## src/rtl/id_ex_stage.sv

```systemverilog
// rtl/id_ex_stage.sv - ID/EX pipeline register with operand forwarding and load-use hazard unit
//
// Purpose:
//   Registers decoded ID fields into the EX slot and drives the ALU inputs.
//   ALU operands are forwarded from the EX/MEM and MEM/WB stages.
//   A load-use hazard inserts a bubble; a taken branch/jump squashes the slot.
//   stall_cnt is a saturating count of load-use stall cycles.
//
// Ports:
//   clk, rst                      clock (rising edge), async active-high reset
//   id_*                          decoded instruction fields from ID
//   mem_stall                     freeze: hold all EX state
//   branch_taken                  taken branch/jump resolved in EX this cycle
//   exm_rd/_reg_write/_result     EX/MEM forwarding source
//   wb_rd/_reg_write/_result      MEM/WB forwarding source
//   ex_valid, ex_pc, ex_in1, ex_in2, ex_alu_ctrl, ex_store_data, ex_rd,
//   ex_reg_write, ex_mem_read, ex_mem_write   EX slot outputs
//   stall_id                      hold PC and IF/ID this cycle (combinational)
//   stall_cnt                     saturating load-use stall counter
module id_ex_stage #(
  parameter int XLEN   = 32,
  parameter int REG_AW = 5,
  parameter int CNT_W  = 16
) (
  input  logic              clk,
  input  logic              rst,
  input  logic              id_valid,
  input  logic [XLEN-1:0]   id_pc,
  input  logic [XLEN-1:0]   id_rs1_data,
  input  logic [XLEN-1:0]   id_rs2_data,
  input  logic [XLEN-1:0]   id_imm,
  input  logic [REG_AW-1:0] id_rs1,
  input  logic [REG_AW-1:0] id_rs2,
  input  logic [REG_AW-1:0] id_rd,
  input  logic [3:0]        id_alu_ctrl,
  input  logic              id_use_imm,
  input  logic              id_reg_write,
  input  logic              id_mem_read,
  input  logic              id_mem_write,
  input  logic              mem_stall,
  input  logic              branch_taken,
  input  logic [REG_AW-1:0] exm_rd,
  input  logic              exm_reg_write,
  input  logic [XLEN-1:0]   exm_result,
  input  logic [REG_AW-1:0] wb_rd,
  input  logic              wb_reg_write,
  input  logic [XLEN-1:0]   wb_result,
  output logic              ex_valid,
  output logic [XLEN-1:0]   ex_pc,
  output logic [XLEN-1:0]   ex_in1,
  output logic [XLEN-1:0]   ex_in2,
  output logic [3:0]        ex_alu_ctrl,
  output logic [XLEN-1:0]   ex_store_data,
  output logic [REG_AW-1:0] ex_rd,
  output logic              ex_reg_write,
  output logic              ex_mem_read,
  output logic              ex_mem_write,
  output logic              stall_id,
  output logic [CNT_W-1:0]  stall_cnt
);

  localparam logic [3:0] CTRL_NOP = 4'hF;

  logic [XLEN-1:0]   rs1_data_q;
  logic [XLEN-1:0]   rs2_data_q;
  logic [XLEN-1:0]   imm_q;
  logic [REG_AW-1:0] rs1_q;
  logic [REG_AW-1:0] rs2_q;
  logic              use_imm_q;
  logic [XLEN-1:0]   fwd1;
  logic [XLEN-1:0]   fwd2;
  logic              flush;
  logic              load_use;

  // Load in EX whose rd is read by the instruction in ID. A taken branch
  // kills the ID instruction anyway, and a freeze holds everything, so
  // neither should report a stall.
  assign load_use = id_valid && ex_valid && ex_mem_read && (ex_rd != '0) &&
                    ((id_rs1 == ex_rd) || (id_rs2 == ex_rd));
  assign stall_id = load_use && !branch_taken && !mem_stall;
  assign flush    = branch_taken && ex_valid;

  always_ff @(posedge clk or posedge rst) begin
    if (rst) begin
      ex_valid     <= 1'b0;
      ex_pc        <= '0;
      rs1_data_q   <= '0;
      rs2_data_q   <= '0;
      imm_q        <= '0;
      rs1_q        <= '0;
      rs2_q        <= '0;
      ex_rd        <= '0;
      use_imm_q    <= 1'b0;
      ex_alu_ctrl  <= CTRL_NOP;
      ex_reg_write <= 1'b0;
      ex_mem_read  <= 1'b0;
      ex_mem_write <= 1'b0;
      stall_cnt    <= '0;
    end else if (mem_stall) begin
      // hold all EX state
    end else if (flush || stall_id) begin
      // Bubble; payload is zeroed so the slot content is deterministic.
      ex_valid     <= 1'b0;
      ex_pc        <= '0;
      rs1_data_q   <= '0;
      rs2_data_q   <= '0;
      imm_q        <= '0;
      rs1_q        <= '0;
      rs2_q        <= '0;
      ex_rd        <= '0;
      use_imm_q    <= 1'b0;
      ex_alu_ctrl  <= CTRL_NOP;
      ex_reg_write <= 1'b0;
      ex_mem_read  <= 1'b0;
      ex_mem_write <= 1'b0;
      if (!flush && stall_cnt != '1) begin
        stall_cnt <= stall_cnt + CNT_W'(1);
      end
    end else begin
      ex_valid     <= id_valid;
      ex_pc        <= id_pc;
      rs1_data_q   <= id_rs1_data;
      rs2_data_q   <= id_rs2_data;
      imm_q        <= id_imm;
      rs1_q        <= id_rs1;
      rs2_q        <= id_rs2;
      ex_rd        <= id_rd;
      use_imm_q    <= id_use_imm;
      ex_alu_ctrl  <= id_valid ? id_alu_ctrl : CTRL_NOP;
      ex_reg_write <= id_reg_write & id_valid;
      ex_mem_read  <= id_mem_read  & id_valid;
      ex_mem_write <= id_mem_write & id_valid;
    end
  end

  // EX/MEM is the younger producer, so it wins over MEM/WB. x0 never forwards.
  always_comb begin
    fwd1 = rs1_data_q;
    if (exm_reg_write && exm_rd != '0 && exm_rd == rs1_q) begin
      fwd1 = exm_result;
    end else if (wb_reg_write && wb_rd != '0 && wb_rd == rs1_q) begin
      fwd1 = wb_result;
    end
  end

  always_comb begin
    fwd2 = rs2_data_q;
    if (exm_reg_write && exm_rd != '0 && exm_rd == rs2_q) begin
      fwd2 = exm_result;
    end else if (wb_reg_write && wb_rd != '0 && wb_rd == rs2_q) begin
      fwd2 = wb_result;
    end
  end

  assign ex_in1        = fwd1;
  assign ex_in2        = use_imm_q ? imm_q : fwd2;
  assign ex_store_data = fwd2;

endmodule

```

## config.mk

```make
export PLATFORM = ihp-sg13g2
export DESIGN_NAME = id_ex_stage
export DESIGN_NICKNAME = d
export VERILOG_FILES = /design/src/rtl/id_ex_stage.sv
export SDC_FILE = /design/constraint.sdc
export NUM_CORES = 1
export LEC_CHECK = 0
export BUFFER_PORTS_ARGS = -buffer_cell sg13g2_buf_4
export CAP_MARGIN = 20
export CORE_MARGIN = 25
export CORE_UTILIZATION = 51
export CTS_CLUSTER_DIAMETER = 100
export CTS_CLUSTER_SIZE = 7
export DETAILED_ROUTE_END_ITERATION = 7
export GPL_TIMING_DRIVEN = 0
export PLACE_DENSITY = 0.82
export SYNTH_ARGS = -nofsm -noshare
export SYNTH_HDL_FRONTEND = slang
export SYNTH_SLANG_ARGS = --single-unit
```

## constraint.sdc

```tcl
create_clock -name clk -period 4.35 [get_ports clk]
set_clock_uncertainty 0.2 [all_clocks]
set_input_delay 0.435 -clock clk [delete_from_list [all_inputs] [get_ports clk]]
set_output_delay 0.435 -clock clk [all_outputs]
set_load 0.01 [all_outputs]
```

## ihp-sg13g2_excerpts/config.mk

```make
# Some lines of ihp-sg13g2/config.mk
# A value set with ?= is a default, which the design's own settings replace.
export DONT_USE_CELLS += \
sg13g2_lgcp_1 \
sg13g2_sighold \
sg13g2_slgcp_1 \
sg13g2_dfrbp_2
export IO_PLACER_V ?= Metal2
export IO_PLACER_H ?= Metal3
export CORE_MARGIN ?= 17.5
export PLACE_DENSITY ?= 0.65
export MIN_ROUTING_LAYER    ?= Metal2
export MAX_ROUTING_LAYER    ?= Metal5
```

## ihp-sg13g2_excerpts/tech.lef

```lef
# Some lines of ihp-sg13g2/lef/sg13g2_tech.lef
LAYER Metal1
  TYPE ROUTING ;
  DIRECTION HORIZONTAL ;
  PITCH 0.42 ;
  WIDTH 0.16 ;
END Metal1
LAYER Metal2
  TYPE ROUTING ;
  DIRECTION VERTICAL ;
  PITCH 0.48 ;
  WIDTH 0.20 ;
END Metal2
LAYER Metal3
  TYPE ROUTING ;
  DIRECTION HORIZONTAL ;
  PITCH 0.42 ;
  WIDTH 0.20 ;
END Metal3
LAYER Metal4
  TYPE ROUTING ;
  DIRECTION VERTICAL ;
  PITCH 0.48 ;
  WIDTH 0.20 ;
END Metal4
LAYER Metal5
  TYPE ROUTING ;
  DIRECTION HORIZONTAL ;
  PITCH 0.42 ;
  WIDTH 0.20 ;
END Metal5
# Some lines of ihp-sg13g2/lef/sg13g2_stdcell.lef
SITE CoreSite
  CLASS CORE ;
  SIZE 0.48 BY 3.78 ;
END CoreSite
```

## ihp-sg13g2_excerpts/setRC.tcl

```tcl
# Some lines of ihp-sg13g2/setRC.tcl
# kohm/um and pF/um, for estimates until the routed wires are extracted.
set_layer_rc -layer Metal2 -resistance 2.53519E-03 -capacitance 1.69121E-04
set_layer_rc -layer Metal3 -resistance 1.54329E-03 -capacitance 1.82832E-04
set_layer_rc -layer Metal4 -resistance 6.31424E-04 -capacitance 1.66454E-04
set_layer_rc -layer Metal5 -resistance 6.84051E-04 -capacitance 8.57431E-05
set_wire_rc -signal -resistance 2.07259E-03 -capacitance 1.73072E-04
set_wire_rc -clock -resistance 2.48603E-03 -capacitance 1.44812E-04
```

## ihp-sg13g2_excerpts/cells.lib

```liberty
/* Parts of the Liberty data used for synthesis and timing (excerpt, values as in the source). It
   holds, for a selection of cell families, the type with the most total area after synthesis of the
   first run. Some cells of the worst setup path after synthesis of the first run are included.
   Delay tables are given for some arcs of that path. Further tables are examples, with their first
   few index points only. Other cells, attributes and tables are omitted. */
/* ihp-sg13g2/lib/sg13g2_stdcell_typ_1p20V_25C.lib */
library (sg13g2_stdcell_typ_1p20V_25C) {
  delay_model : table_lookup;
  capacitive_load_unit (1,pf);
  leakage_power_unit : "1pW";
  time_unit : "1ns";
  voltage_unit : "1V";
  nom_temperature : 25;
  nom_voltage : 1.2;
  operating_conditions (sg13g2_stdcell_typ_1p20V_25C) {
    process : 1;
    temperature : 25;
    voltage : 1.2;
  }
  power_lut_template (POWER_7x7ds1) {
    variable_1 : input_transition_time;
    variable_2 : total_output_net_capacitance;
  }
  lu_table_template (TIMING_DELAY_7x7ds1) {
    variable_1 : input_net_transition;
    variable_2 : total_output_net_capacitance;
  }
  power_lut_template (passive_POWER_7x1ds1) {
    variable_1 : input_transition_time;
  }
  cell (sg13g2_buf_1) {
    area : 7.2576;
    pin (X) {
      direction : "output";
      function : "A";
      max_capacitance : 0.3;
      timing () {
        related_pin : "A";
        timing_sense : positive_unate;
        timing_type : combinational;
        cell_rise (TIMING_DELAY_7x7ds1) {
          index_1 ("0.0186, 0.0966, 0.174, 0.3294, 0.6408, 1.263, 2.5074");
          index_2 ("0.001, 0.0234, 0.039, 0.0648, 0.108, 0.18, 0.3");
          values ( \
            "0.0497009, 0.115315, 0.158891, 0.230819, 0.350969, 0.551218, 0.884669", \
            "0.0829743, 0.149228, 0.192875, 0.26469, 0.385024, 0.585176, 0.91895", \
            "0.103788, 0.170779, 0.214343, 0.286279, 0.406452, 0.606907, 0.940268", \
            "0.132908, 0.202704, 0.246186, 0.317797, 0.437829, 0.63809, 0.971759", \
            "0.172056, 0.249008, 0.292117, 0.363637, 0.483223, 0.683356, 1.01661", \
            "0.224761, 0.315172, 0.358203, 0.429152, 0.5489, 0.747993, 1.08054", \
            "0.295565, 0.406667, 0.45348, 0.525325, 0.64542, 0.845755, 1.1786" \
          );
        }
      }
    }
    pin (A) {
      direction : "input";
      capacitance : 0.00226339;
    }
  }
  cell (sg13g2_dfrbpq_1) {
    area : 48.9888;
    cell_leakage_power : 510.516;
    pin (Q) {
      direction : "output";
      function : "IQ";
      max_capacitance : 0.3;
    }
    pin (CLK) {
      direction : "input";
      capacitance : 0.00276968;
      internal_power () {
        rise_power (passive_POWER_7x1ds1) {
          index_1 ("0.0186, 0.0966, 0.174");
          values ( \
            "0.0110468, 0.0106605, 0.0106869" \
          );
        }
      }
    }
    pin (D) {
      direction : "input";
      capacitance : 0.00141962;
    }
    pin (RESET_B) {
      direction : "input";
      capacitance : 0.00508666;
    }
    ff (IQ,IQN) {
      clear : "RESET_B'";
      clocked_on : "CLK";
      next_state : "D";
    }
  }
  cell (sg13g2_inv_1) {
    area : 5.4432;
    cell_leakage_power : 63.0032;
    pin (Y) {
      direction : "output";
      function : "!(A)";
      max_capacitance : 0.3;
    }
    pin (A) {
      direction : "input";
      capacitance : 0.00286745;
    }
  }
  cell (sg13g2_mux2_1) {
    area : 18.144;
    cell_leakage_power : 246.339;
    pin (X) {
      direction : "output";
      function : "(!S*A0)+(S*A1)";
      max_capacitance : 0.3;
      timing () {
        related_pin : "A0";
        timing_sense : positive_unate;
        timing_type : combinational;
        cell_fall (TIMING_DELAY_7x7ds1) {
          index_1 ("0.0186, 0.0966, 0.174, 0.3294, 0.6408, 1.263, 2.5074");
          index_2 ("0.001, 0.0234, 0.039, 0.0648, 0.108, 0.18, 0.3");
          values ( \
            "0.0971854, 0.171616, 0.209093, 0.267538, 0.363944, 0.523848, 0.790087", \
            "0.128783, 0.204304, 0.241968, 0.300432, 0.396833, 0.557041, 0.823281", \
            "0.152721, 0.23051, 0.268471, 0.327405, 0.423886, 0.583899, 0.850116", \
            "0.188436, 0.271403, 0.310242, 0.369712, 0.466601, 0.626813, 0.893201", \
            "0.238917, 0.332161, 0.371955, 0.432103, 0.529344, 0.689808, 0.956511", \
            "0.307178, 0.415934, 0.45792, 0.520382, 0.617178, 0.778138, 1.04525", \
            "0.401057, 0.532151, 0.580746, 0.646987, 0.747363, 0.908586, 1.17439" \
          );
        }
      }
    }
    pin (A0) {
      direction : "input";
      capacitance : 0.00278055;
    }
    pin (A1) {
      direction : "input";
      capacitance : 0.00288461;
    }
    pin (S) {
      direction : "input";
      capacitance : 0.00505031;
    }
  }
  cell (sg13g2_nand2_1) {
    area : 7.2576;
    cell_leakage_power : 81.2456;
    pin (Y) {
      direction : "output";
      function : "!(A*B)";
      max_capacitance : 0.3;
    }
    pin (A) {
      direction : "input";
      capacitance : 0.00288593;
    }
    pin (B) {
      direction : "input";
      capacitance : 0.00297812;
    }
  }
  cell (sg13g2_nor4_1) {
    area : 10.8864;
    pin (Y) {
      direction : "output";
      function : "!(A+B+C+D)";
      max_capacitance : 0.3;
      timing () {
        related_pin : "A";
        timing_sense : negative_unate;
        timing_type : combinational;
        cell_rise (TIMING_DELAY_7x7ds1) {
          index_1 ("0.0186, 0.0966, 0.174, 0.3294, 0.6408, 1.263, 2.5074");
          index_2 ("0.001, 0.0234, 0.039, 0.0648, 0.108, 0.18, 0.3");
          values ( \
            "0.11587, 0.382602, 0.56597, 0.868755, 1.37557, 2.22015, 3.62772", \
            "0.141161, 0.408673, 0.592505, 0.895954, 1.40331, 2.24826, 3.6561", \
            "0.158012, 0.427982, 0.612178, 0.915749, 1.42368, 2.26837, 3.67606", \
            "0.18102, 0.462158, 0.646941, 0.950795, 1.46273, 2.30383, 3.71338", \
            "0.208862, 0.519243, 0.710474, 1.01744, 1.52613, 2.37165, 3.78028", \
            "0.236476, 0.607658, 0.814623, 1.13724, 1.65633, 2.50466, 3.91235", \
            "0.267911, 0.735866, 0.97832, 1.33281, 1.88841, 2.76148, 4.1777" \
          );
        }
      }
    }
    pin (A) {
      direction : "input";
      capacitance : 0.00298675;
    }
    pin (B) {
      direction : "input";
      capacitance : 0.003003;
    }
    pin (C) {
      direction : "input";
      capacitance : 0.00297233;
    }
    pin (D) {
      direction : "input";
      capacitance : 0.00283259;
    }
  }
  cell (sg13g2_o21ai_1) {
    area : 9.072;
    cell_leakage_power : 126.64;
    pin (Y) {
      direction : "output";
      function : "!((A1+A2)*B1)";
      max_capacitance : 0.3;
      internal_power () {
        related_pin : "B1";
        rise_power (POWER_7x7ds1) {
          index_1 ("0.0186, 0.0966, 0.174");
          index_2 ("0.001, 0.0234, 0.039");
          values ( \
            "0.00172614, 0.00224959, 0.00224182", \
            "0.00156982, 0.00200902, 0.00204874", \
            "0.00172095, 0.00186158, 0.00200056" \
          );
        }
      }
    }
    pin (A1) {
      direction : "input";
      capacitance : 0.00337155;
    }
    pin (A2) {
      direction : "input";
      capacitance : 0.0033406;
    }
    pin (B1) {
      direction : "input";
      capacitance : 0.00320963;
    }
  }
}
```

The excerpt's cells in the synthesized netlist of the first run

Cells by type:

| cell                          | number | area (µm²) |
|---|---|---|
| dfrbpq_1                      | 168    | 8230.1 |
| o21ai_1                       | 214    | 1941.4 |
| nand2_1                       | 193    | 1400.7 |
| mux2_1                        | 67     | 1215.6 |
| inv_1                         | 197    | 1072.3 |
| buf_1                         | 45     | 326.6 |
| nor4_1                        | 16     | 174.2 |
| types not in the excerpt (20) | 224    | 2888.3 |
| all cells                     | 1124   | 17249.3 |

Cell delays on the worst setup path before layout of the first run

Ideal clock, no wire load.

Kind: input to output
Arrival at the input port: 0.4350 ns

Arc by arc:

| cell    | timing arc | transitions  | input slew (ns) | fanout | load (pF) | arc delay (ns) | output arrival (ns) |
|---|---|---|---|---|---|---|---|
| nor4_1  | A -> Y     | fall -> rise | 0.0000          | 2      | 0.0062    | 0.1711         | 0.6061 |
| nand2_1 | B -> Y     | rise -> fall | 0.1635          | 2      | 0.0055    | 0.0960         | 0.7020 |
| nand4_1 | C -> Y     | fall -> rise | 0.0599          | 1      | 0.0023    | 0.0541         | 0.7561 |
| buf_1   | A -> X     | rise -> rise | 0.0392          | 5      | 0.0182    | 0.1090         | 0.8651 |
| buf_2   | A -> X     | rise -> rise | 0.0832          | 10     | 0.0510    | 0.1640         | 1.0290 |
| mux2_1  | S -> X     | rise -> fall | 0.1128          | 1      | 0.0027    | 0.1816         | 1.2106 |
| mux2_1  | A0 -> X    | fall -> fall | 0.0347          | 1      | 0.0100    | 0.1337         | 1.3443 |

Data arrival time: 1.3443 ns
Data required time: 3.7150 ns
Path slack: 2.3707 ns

==> impl_metrics.ini, run 1 <==
[power_and_ir_drop]
p_int_mw = 3.76
pwr-share-seq_pct = 48.8
p_sw_share_pct = 20.4
power_density_nw_per_um2 = 187
p_sw_mw = 0.966
irDropWorstVdd_mv = 4.51
p_total_mw = 4.72
p_clk_share_pct = 34.4
p_comb_share_pct = 16.9
p_leak_nw = 736

[place]
gp_congestion = 0.626
post-place-ws_ns = 1.39
io_buffers = 387
hpwlAfterDp_um = 48100
place_inst = 1611

[yosys]
synth_seq_cells = 168
yosysSeqAreaShare_pct = 47.7
synth-simple-area-share_pct = 13.9
synth.top_cell.area_share_pct = 47.7
syn_area_um2 = 17200
yosysMostFrequentCell = o21ai_1
syn_area_per_cell_um2 = 15.3
syn_inst = 1124
yosysWarnings = 1
synth_comb_area_leader = compound AO/OA/AOI/OAI gates
muxShareOfSynthArea_pct = 7.05
ys.flop_type = dfrbpq_1
ys_top_cells_by_count = o21ai_1, inv_1, nand2_1
synth_nets = 1356
synthXorXnorAreaFrac_pct = 3.70
synthDistinctLibCells = 27
synth_compound_gate_area_share_pct = 16.1
post-synth-top-area-cell = dfrbpq_1
ys_top_cells_by_area = dfrbpq_1, o21ai_1, nand2_1, mux2_1, inv_1

[timing]
fanout_violations = 1
slew_headroom_pct = 84.1
period_share_pct = 65.2
rsz0062_at_grt = false
setup_viol = 0
hold_violations = 0
worst_pin_slew_ns = 0.398
tns_ns = 0
max_freq_mhz = 353
drv_slew = 0
period_needed_ns = 2.83
fin_ws_ns = 1.52

[final_layout]
regArea_um2 = 8230
final_nets = 1898
antenna_cells = 0
final_layout_size_suffix_gt1_share_pct = 28.6
multiInputGateArea_um2 = 7040
syn_to_final_growth_pct = 46.1
nFillCells = 1445
stdcell_count = 1672
fin_util_pct = 75.8

[die]
io_pins = 390
fp.dieW_um = 234
start_util_pct = 51.8
dieArea_um2 = 54700
die_y_um = 234
tap_cells = 0
fp.coreArea_um2 = 33300
rows = 48

[global_routing]
grt_pass1_wl_um = 82900
use_metal4_pct = 0.598
grt_overflow_total = 0
groute.usage.overall_pct = 13.7
grt_pass1_vias = 10219
metal2_usage_pct = 33.2
grt-busiest-layer = Metal2
antenna_found_initial = 0
grt_max_degree = 17
metal3_usage_pct = 22.3

[setup_path]
r2r_start = ex_rd[1]$_DFFE_PP0N_
critPathKind = reg -> out
worst-r2r-cell-count = 13
required_ns = 3.71
crit_arrival_ns = 2.20
crit_path_end_kind = output port
worst_r2r_endpoint = rs2_data_q[1]$_DFFE_PP0N_
cp-start-kind = flop
rrSetupSlack_ns = 1.64
critPathMaxFanout = 8

[run]
maxCapViolations = 0

[clock_network]
ctsLongestPathBuffers = 3
cts.htree.levels = 5
cts_buffers = 49
cts.sinks = 168
clk_latency_ns = 0.37
cts_root_buffer = buf_8
clkTransAtPathRegs_ns = 0.03
cts_tree = done

[route]
wirelength_um = 57900
route.vias.total = 10117
dr.pass1.iters = 4
routed_via_density = 6.05
wl_per_cell_um = 34.6
drt_iter0_markers = 884
ant_nets = 0
drc = 0

[hold_path]
min_from = id_rd[4]
hp-class = in -> reg
min_delay_path_depth = 3
holdPathEnd = ex_rd[4]$_DFFE_PP0N_

[outcome]
violations = fanout limit
status = finished, violations left
-- area by class of cell --
class                      count  area share, %
inverter                     197           4.25
timing repair buffer         491           25.4
clock inverter                 8          0.173
sequential                   168           32.7
clock buffer                  49           5.97
buffer                        82           3.61
multi-input combinational    677           27.9
-- sequential cells by signal (all words and copies together) (netlist names) --
name,count
stall_cnt,16
rs1_data_q,32
ex_rd,5
ex_mem_read,1
ex_valid,1
ex_mem_write,1
use_imm_q,1
rs2_data_q,32
ex_reg_write,1
rs1_q,5
ex_alu_ctrl,4
imm_q,32
rs2_q,5
ex_pc,32
-- placed cells by master, fill, tap and decap left out, types with 30 or more instances in the layout --
master and instances:
a221oi_1 32, inv_1 205, a21oi_1 31, buf_1 145
buf_4 403, dfrbpq_1 168, o21ai_1 214, mux2_1 67
and3_1 30, buf_8 44, nand2_1 193, xor2_1 33
-- layer usage --
metal	vias to the layer above	share of wire, %	wire, µm
Metal1	4925	-	-
Metal2	4757	49	28200
Metal3	429	46	26500
Metal4	6	5.5	3180
Metal5	-	0.045	26
-- power by group through the flow --
stage               combinational, mW  sequential (mW)  clock [mW]
floorplan                       0.325             2.33           0
global placement                0.744             2.34           0
detailed placement              0.787             2.32           0
CTS                             0.795             2.30        1.62
global route                    0.857             2.31        1.69
finish                          0.798             2.30        1.62
-- kinds of logic (layout without fill, tap and decap cells) --
kind of cell           Yosys count  after routing
buffers and inverters          279            827
flip-flops                     168            168
AO/OA/AOI/OAI                  285            285
AND/OR/NAND/NOR                281            281
XOR/XNOR                        44             44
multiplexers                    67             67
-- critical path: stages (launching register included) --
cell	delay (ns)
dfrbpq_1	0.16
buf_4	0.08
or2_1	0.10
a221oi_1	0.35
and2_1	0.17
buf_4	0.14
buf_8	0.09
buf_1	0.17
buf_4	0.16
buf_1	0.18
a21oi_1	0.12
buf_4	0.10
-- through the flow --
step	hold WS (ns)	instance area, µm²
after global routing	0.0130	25200
after CTS	0.0125	25200
after global placement	0.0777	22900
after detailed placement	0.0811	23600
final	0.0335	25200
after floorplan	0.0673	17200
-- timing repair --
| item | CTS | global route |
|---|---|---|
| setup buffers | 0 | 0 |
| hold endpoints to repair | 4 | 0 |
| hold buffers | 4 | 0 |
| resized for setup | 0 | 0 |
-- how the worst max path moves through the flow --
stage,from,to,slack [ns],depth (start not counted)
floorplan,rst,ex_alu_ctrl[0]$_DFFE_PP1N_,0.65,1
global placement,rst,imm_q[7]$_DFFE_PP0N_,-0.50,2
detailed placement,mem_stall,rs2_data_q[1]$_DFFE_PP0N_,1.39,12
CTS,rs2_q[0]$_DFFE_PP0N_,ex_store_data[28],1.51,11
global route,rs2_q[0]$_DFFE_PP0N_,ex_store_data[24],1.34,11
finish,rs2_q[0]$_DFFE_PP0N_,ex_store_data[30],1.52,11
(Power assumes the default switching activity.)
==> run 2, diff against run 1 <==
Settings changed: ABC_AREA from default to 1, CORE_UTILIZATION 51 to 46, PLACE_DENSITY 0.82 to 0.78.
Clock period 4.35 ns to 2.5 ns, I/O delays scaled along.
==> run 2 against run 1 <==
  * The run still ends with fanout limit unresolved
  * Sequential power is 74% higher
  * Count of clock-buffer cells in the layout did not move
  * Utilization grew 0.99 points
  * Global-route usage is 0.66 points higher
  * Sequential share of layout area shrank 2.9 points
  * Critical path depth is 2 higher
  * Die area is 6.5% higher
==> impl_metrics.ini, run 2 <==
[setup_path]
path_delay_family = buffers and inverters
r2r_start = stall_cnt[0]$_DFFE_PP0P_
crit_chain = xnor2_1 -> nand2_1 -> nor4_2 -> nand2_1 -> inv_2 -> buf_8 -> buf_1 -> buf_4 -> a21oi_1 -> o21ai_1 -> o21ai_1 -> a21oi_1 -> buf_4
worst-r2r-cell-count = 14
required_ns = 2.05
cp_slowest_stage_delay_ns = 0.22
cp_slowest_cell = dfrbpq_1
worst_r2r_endpoint = stall_cnt[1]$_DFFE_PP0P_
rrSetupSlack_ns = 0.19
critPathKind = reg -> out
cp-start-kind = flop
crit_arrival_ns = 1.93
crit_path_end_kind = output port
path_buf_inv = 5
critPathMaxFanout = 8

[yosys]
synth-simple-area-share_pct = 17.4
muxShareOfSynthArea_pct = 0
synth_nets = 1451
post-synth-top-area-cell = dfrbpq_1
synth_compound_gate_area_share_pct = 19.0
syn_area_um2 = 16800
ys_top_cells_by_area = dfrbpq_1, o21ai_1, nand3_1, inv_1, a21oi_1
ys_top_cells_by_count = o21ai_1, inv_1, dfrbpq_1
syn_inst = 1219
synthDistinctLibCells = 19
yosysSeqAreaShare_pct = 48.9
synth_seq_cells = 168
syn_area_per_cell_um2 = 13.8
yosysWarnings = 1
yosysMostFrequentCell = o21ai_1
synth_comb_area_leader = compound AO/OA/AOI/OAI gates
ys.flop_type = dfrbpq_1
synth.top_cell.area_share_pct = 48.9
synthXorXnorAreaFrac_pct = 3.19

[final_layout]
final_common_cell = buf_4
nFillCells = 1408
layout_common_cells = buf_4, o21ai_1, inv_1
stdcell_count = 1946
antenna_cells = 0
final_nets = 2172
syn_to_final_growth_pct = 64.1
final_layout_size_suffix_gt1_share_pct = 26.1

[timing]
slew_headroom_pct = 89.1
period_needed_ns = 2.38
drv_slew = 0
worst_pin_slew_ns = 0.274
hold_violations = 0
whs_ns = 0.0548
max_freq_mhz = 420
fanout_violations = 1
setup_viol = 0
period_share_pct = 95.2

[hold_path]
min_from = mem_stall
holdPathEnd = ex_mem_read$_DFFE_PP0N_
min_delay_path_depth = 4
hp-class = in -> reg

[route]
wl_per_cell_um = 33.6
routed_via_density = 6.03
drt_iter0_markers = 991
wl_metal2_um = 32700
route.vias.total = 11737
dr_wl_metal3_um = 27900
wirelength_um = 65500
ant_nets = 0
wl_metal4_um = 4690
dr.pass1.iters = 5
drc = 0

[power_and_ir_drop]
irDropWorstVdd_mv = 12.6
power_density_nw_per_um2 = 304
p_sw_mw = 1.79
p_leak_nw = 827
p_sw_share_pct = 21.3
p_comb_share_pct = 18.6
p_clk_share_pct = 33.9
p_int_mw = 6.61
pwr-share-seq_pct = 47.5

[global_routing]
grt_max_degree = 17
antenna_found_initial = 0
groute.usage.overall_pct = 14.4
grt_pass1_wl_um = 93000
grt_overflow_total = 0
grt_pass1_vias = 11393

[die]
start_util_pct = 46.8
fp.coreArea_um2 = 36000
die_y_um = 241
tap_cells = 0
dieArea_um2 = 58200
rows = 50
fp.dieW_um = 241
io_pins = 390

[clock_network]
clk_latency_ns = 0.37
cts.sinks = 168
cts_tree = done
ctsLongestPathBuffers = 3
cts_buffers = 49
clkTransAtPathRegs_ns = 0.03
cts.htree.levels = 5
cts_root_buffer = buf_8

[place]
gp_congestion = 0.620
io_buffers = 388
hpwlAfterDp_um = 49300
place_inst = 1723

[outcome]
violations = fanout limit
status = finished, violations left

[run]
maxCapViolations = 0
## run 2: cell type report
cell class	count	area (µm²)	share of cell area (%)
clock buffers	49	1500	5.44
clock inverters	8	43.5	0.158
plain buffers	88	693	2.51
multi-input cells	729	6690	24.2
flip-flops and latches	168	8230	29.8
repair buffers	671	9210	33.3
inverters	233	1280	4.62
## run 2: kinds of logic after synthesis
group                     after synthesis
AOI/OAI and AO/OA                     352
xor gates and xnor gates               37
buffers and inverters                 322
DFF                                   168
and+or+nand+nor                       340
## run 2: worst max path at each step
stage	start	endpoint	slack (ns)	cells past startpoint
after floorplan	rst	ex_alu_ctrl[0]$_DFFE_PP1N_	0.39	1
after global placement	rst	rs1_data_q[23]$_DFFE_PP0N_	-0.30	2
after detailed placement	mem_stall	rs2_data_q[2]$_DFFE_PP0N_	-0.15	15
after CTS	rs2_q[4]$_DFFE_PP0N_	ex_in2[11]	0.01	13
after global routing	rs2_q[3]$_DFFE_PP0N_	ex_store_data[6]	-0.02	14
final	rs2_q[4]$_DFFE_PP0N_	ex_in2[9]	0.12	13
## run 2: tightest hold or removal path, cell delays in order
cell and delay [ns]:
buf_1 0.07, buf_1 0.17, nand2_1 0.06, o21ai_1 0.04
## run 2: power groups by stage
stage	Combinational [mW]	Clock, mW	Sequential, mW
6_report	1.56	2.85	4.00
5_1_grt	1.67	2.98	4.01
4_1_cts	1.50	2.83	3.99
3_5_place_dp	1.33	0	4.02
3_3_place_gp	1.25	0	4.03
2_1_floorplan	0.501	0	4.02
## run 2: metrics by stage
step | util, % | TNS (ns) | setup WS [ns] | total power [mW] | instance area [µm²]
final | 76.8 | 0 | 0.120 | 8.41 | 27600
after global routing | 76.8 | -0.0518 | -0.0179 | 8.66 | 27600
after CTS | 76.1 | 0 | 0.0102 | 8.33 | 27400
after detailed placement | 64.7 | -3.42 | -0.149 | 5.34 | 23300
after global placement | 62.4 | -39.64 | -0.295 | 5.28 | 22500
after floorplan | - | 0 | 0.388 | 4.52 | 16800
## run 2: routing by layer
layer,share of wire [%],vias to the layer above,GRT usage (%)
Metal3,43,619,21.6
Metal4,7.2,21,0.926
Metal5,0.23,-,0.0297
Metal1,-,5537,-
Metal2,50,5560,36.7
## run 2: repair_timing
action / 4_1_cts / 5_1_grt
setup buffers: 0 / 13
pin swaps: 0 / 3
endpoints found under the setup margin: 98 / 126
hold endpoints to repair: 151 / 1
hold buffers: 153 / 1
resized for setup: 16 / 35
cloned: 0 / 0
==> run 3, diff against run 2 <==
Settings changed: ABC_AREA 1 to 0.
==> run 3 against run 2 <==
  * The flow still finishes with violations (fanout limit)
  * Global-route usage grew 0.31 points
  * Hold slack got worse by 0.028 ns
  * Setup slack lost 0.044 ns
  * Wire length increased by 3.6%
  * Via count shrank 2.4%
  * Register-to-register slack worse by 0.04 ns
  * Non-clock buffer count down 22
  * Total power grew 1.5%
  * Utilization decreased by 0.39 points
  * First-iteration DRC count rose by 4.9%
==> impl_metrics.ini, run 3 (synthesis gave the netlist of run 1 again) <==
[final_layout]
fin_util_pct = 76.4
layout_common_cells = buf_4, o21ai_1, inv_1
design_area_um2 = 27800
antenna_cells = 0
final_nets = 2062
syn_to_final_growth_pct = 61.4
final_common_cell = buf_4
stdcell_count = 1836
final_layout_size_suffix_gt1_share_pct = 27.4

[die]
tap_cells = 0
die_y_um = 244
fp.dieW_um = 244
start_util_pct = 47.3
io_pins = 390
fp.coreArea_um2 = 36500
rows = 50
dieArea_um2 = 59400

[setup_path]
cp_slowest_cell = dlygate4sd3_1
setup.worst_path.start = id_rs1[4]
cp_common_cell = buf_1
path_buf_inv = 7
crit_chain = dlygate4sd3_1 -> buf_4 -> xor2_1 -> nor2_1 -> a22oi_1 -> buf_1 -> buf_1 -> buf_1 -> buf_1 -> nor2_1 -> buf_4
required_ns = 2.05
critPathMaxFanout = 8
critPathKind = in -> out
path_delay_family = buffers and inverters
cp-start-kind = input pin
r2r_start = ex_rd[0]$_DFFE_PP0N_
crit_arrival_ns = 1.97
cp_slowest_stage_delay_ns = 0.37
crit_path_end_kind = output port

[route]
wl_metal4_um = 4030
dr.pass1.iters = 4
route.vias.total = 11455
drt_iter0_markers = 1040
ant_nets = 0
wl_metal2_um = 33600
wirelength_um = 67800
routed_via_density = 6.24
drc = 0
dr_wl_metal3_um = 30100
wl_per_cell_um = 36.9

[clock_network]
ctsLongestPathBuffers = 3
cts.sinks = 168
cts_root_buffer = buf_8
cts_buffers = 49
cts.htree.levels = 5
clkTransAtPathRegs_ns = 0.03
clk_latency_ns = 0.37
cts_tree = done

[timing]
rsz0062_at_grt = false
setup_viol = 0
max_freq_mhz = 413
worst_pin_slew_ns = 0.319
hold_violations = 0
drv_slew = 0
slew_headroom_pct = 87.3
fin_ws_ns = 0.0762
period_needed_ns = 2.42
period_share_pct = 97.0
fanout_violations = 1

[place]
post-place-ws_ns = -0.299
place_inst = 1611
gp_congestion = 0.650
hpwlAfterDp_um = 49400
io_buffers = 387
dpl-instance-area_um2 = 23600

[hold_path]
hp-class = in -> reg
min_from = id_valid

[outcome]
status = finished, violations left
violations = fanout limit

[global_routing]
grt_pass1_wl_um = 95900
groute.usage.overall_pct = 14.7
antenna_found_initial = 0
grt_pass1_vias = 11349
grt_max_degree = 17
grt_overflow_total = 0

[run]
maxCapViolations = 0

[power_and_ir_drop]
irDropWorstVdd_mv = 4.71
p_total_mw = 8.53
p_leak_nw = 858
power_density_nw_per_um2 = 306
## run 3: changes by cell type in the layout (fill, tap and decap cells not counted), sizes merged, moves of 24 or more
| cell | change |
|---|---|
| nand3 | -160 |
| nand2 | +146 |
| nor2 | -97 |
| a21oi | -70 |
| mux2 | +67 |
| o21ai | -37 |
| inv | -36 |
| a221oi | +32 |
| and3 | +30 |
| buf | -24 |
## run 3: metal layers
layer / track usage, % / vias up / part of all wire [%]
Metal1: - / 5260 / -
Metal2: 36.9 / 5573 / 50
Metal3: 22.9 / 609 / 44
Metal4: 0.435 / 13 / 5.9
Metal5: 0 / - / 0.072
## run 3: cell type report
class                      count  area [µm²]
timing repair buffer         655        9040
sequential                   168        8230
clock buffer                  49        1500
buffer                        82         909
inverter                     197        1070
clock inverter                 8        43.5
fill                        1382        8620
multi-input combinational    677        7040
## run 3: final timing paths
kind,endpoint,depth (start not counted),slack (ns)
worst max-delay path,stall_id,11,0.08
worst min-delay path,stall_cnt[13]$_DFFE_PP0P_,6,0.03
worst max register to register,rs2_data_q[0]$_DFFE_PP0N_,13,0.15
worst min register to register,imm_q[27]$_DFFE_PP0N_,2,0.09
max in group asynchronous,ex_pc[0]$_DFFE_PP0N_,7,1.04
min in group asynchronous,rs2_q[3]$_DFFE_PP0N_,4,0.21
## run 3: worst reg2reg max path: cells and delay by family (launching register included)
family / cells / stage delay, ns
and+or+nand+nor: 1 / 0.16
xor gates and xnor gates: 1 / 0.13
buffers and inverters: 8 / 1.10
AOI/OAI and AO/OA: 3 / 0.39
DFF: 1 / 0.24
## run 3: power by group
| part | switching (mW) | total [mW] | internal [mW] |
|---|---|---|---|
| clock | 0.982 | 2.89 | 1.91 |
| sequential | 0.110 | 4.01 | 3.90 |
| combinational | 0.758 | 1.63 | 0.871 |
| total | 1.85 | 8.53 | 6.68 |
## run 3: what timing repair did
action,4_1_cts,5_1_grt
setup buffers,3,9
pin swaps,2,12
hold buffers,156,0
cloned,0,0
endpoints found under the setup margin,71,100
resized for setup,3,16
endpoints found under the hold margin,155,0
## run 3: stage by stage
step	hold WS (ns)	TNS (ns)
after global placement	0.0777	-41.25
after global routing	0.0181	0
final	0.0272	0
after detailed placement	0.0816	-7.52
after floorplan	0.0673	0
after CTS	0.0190	0
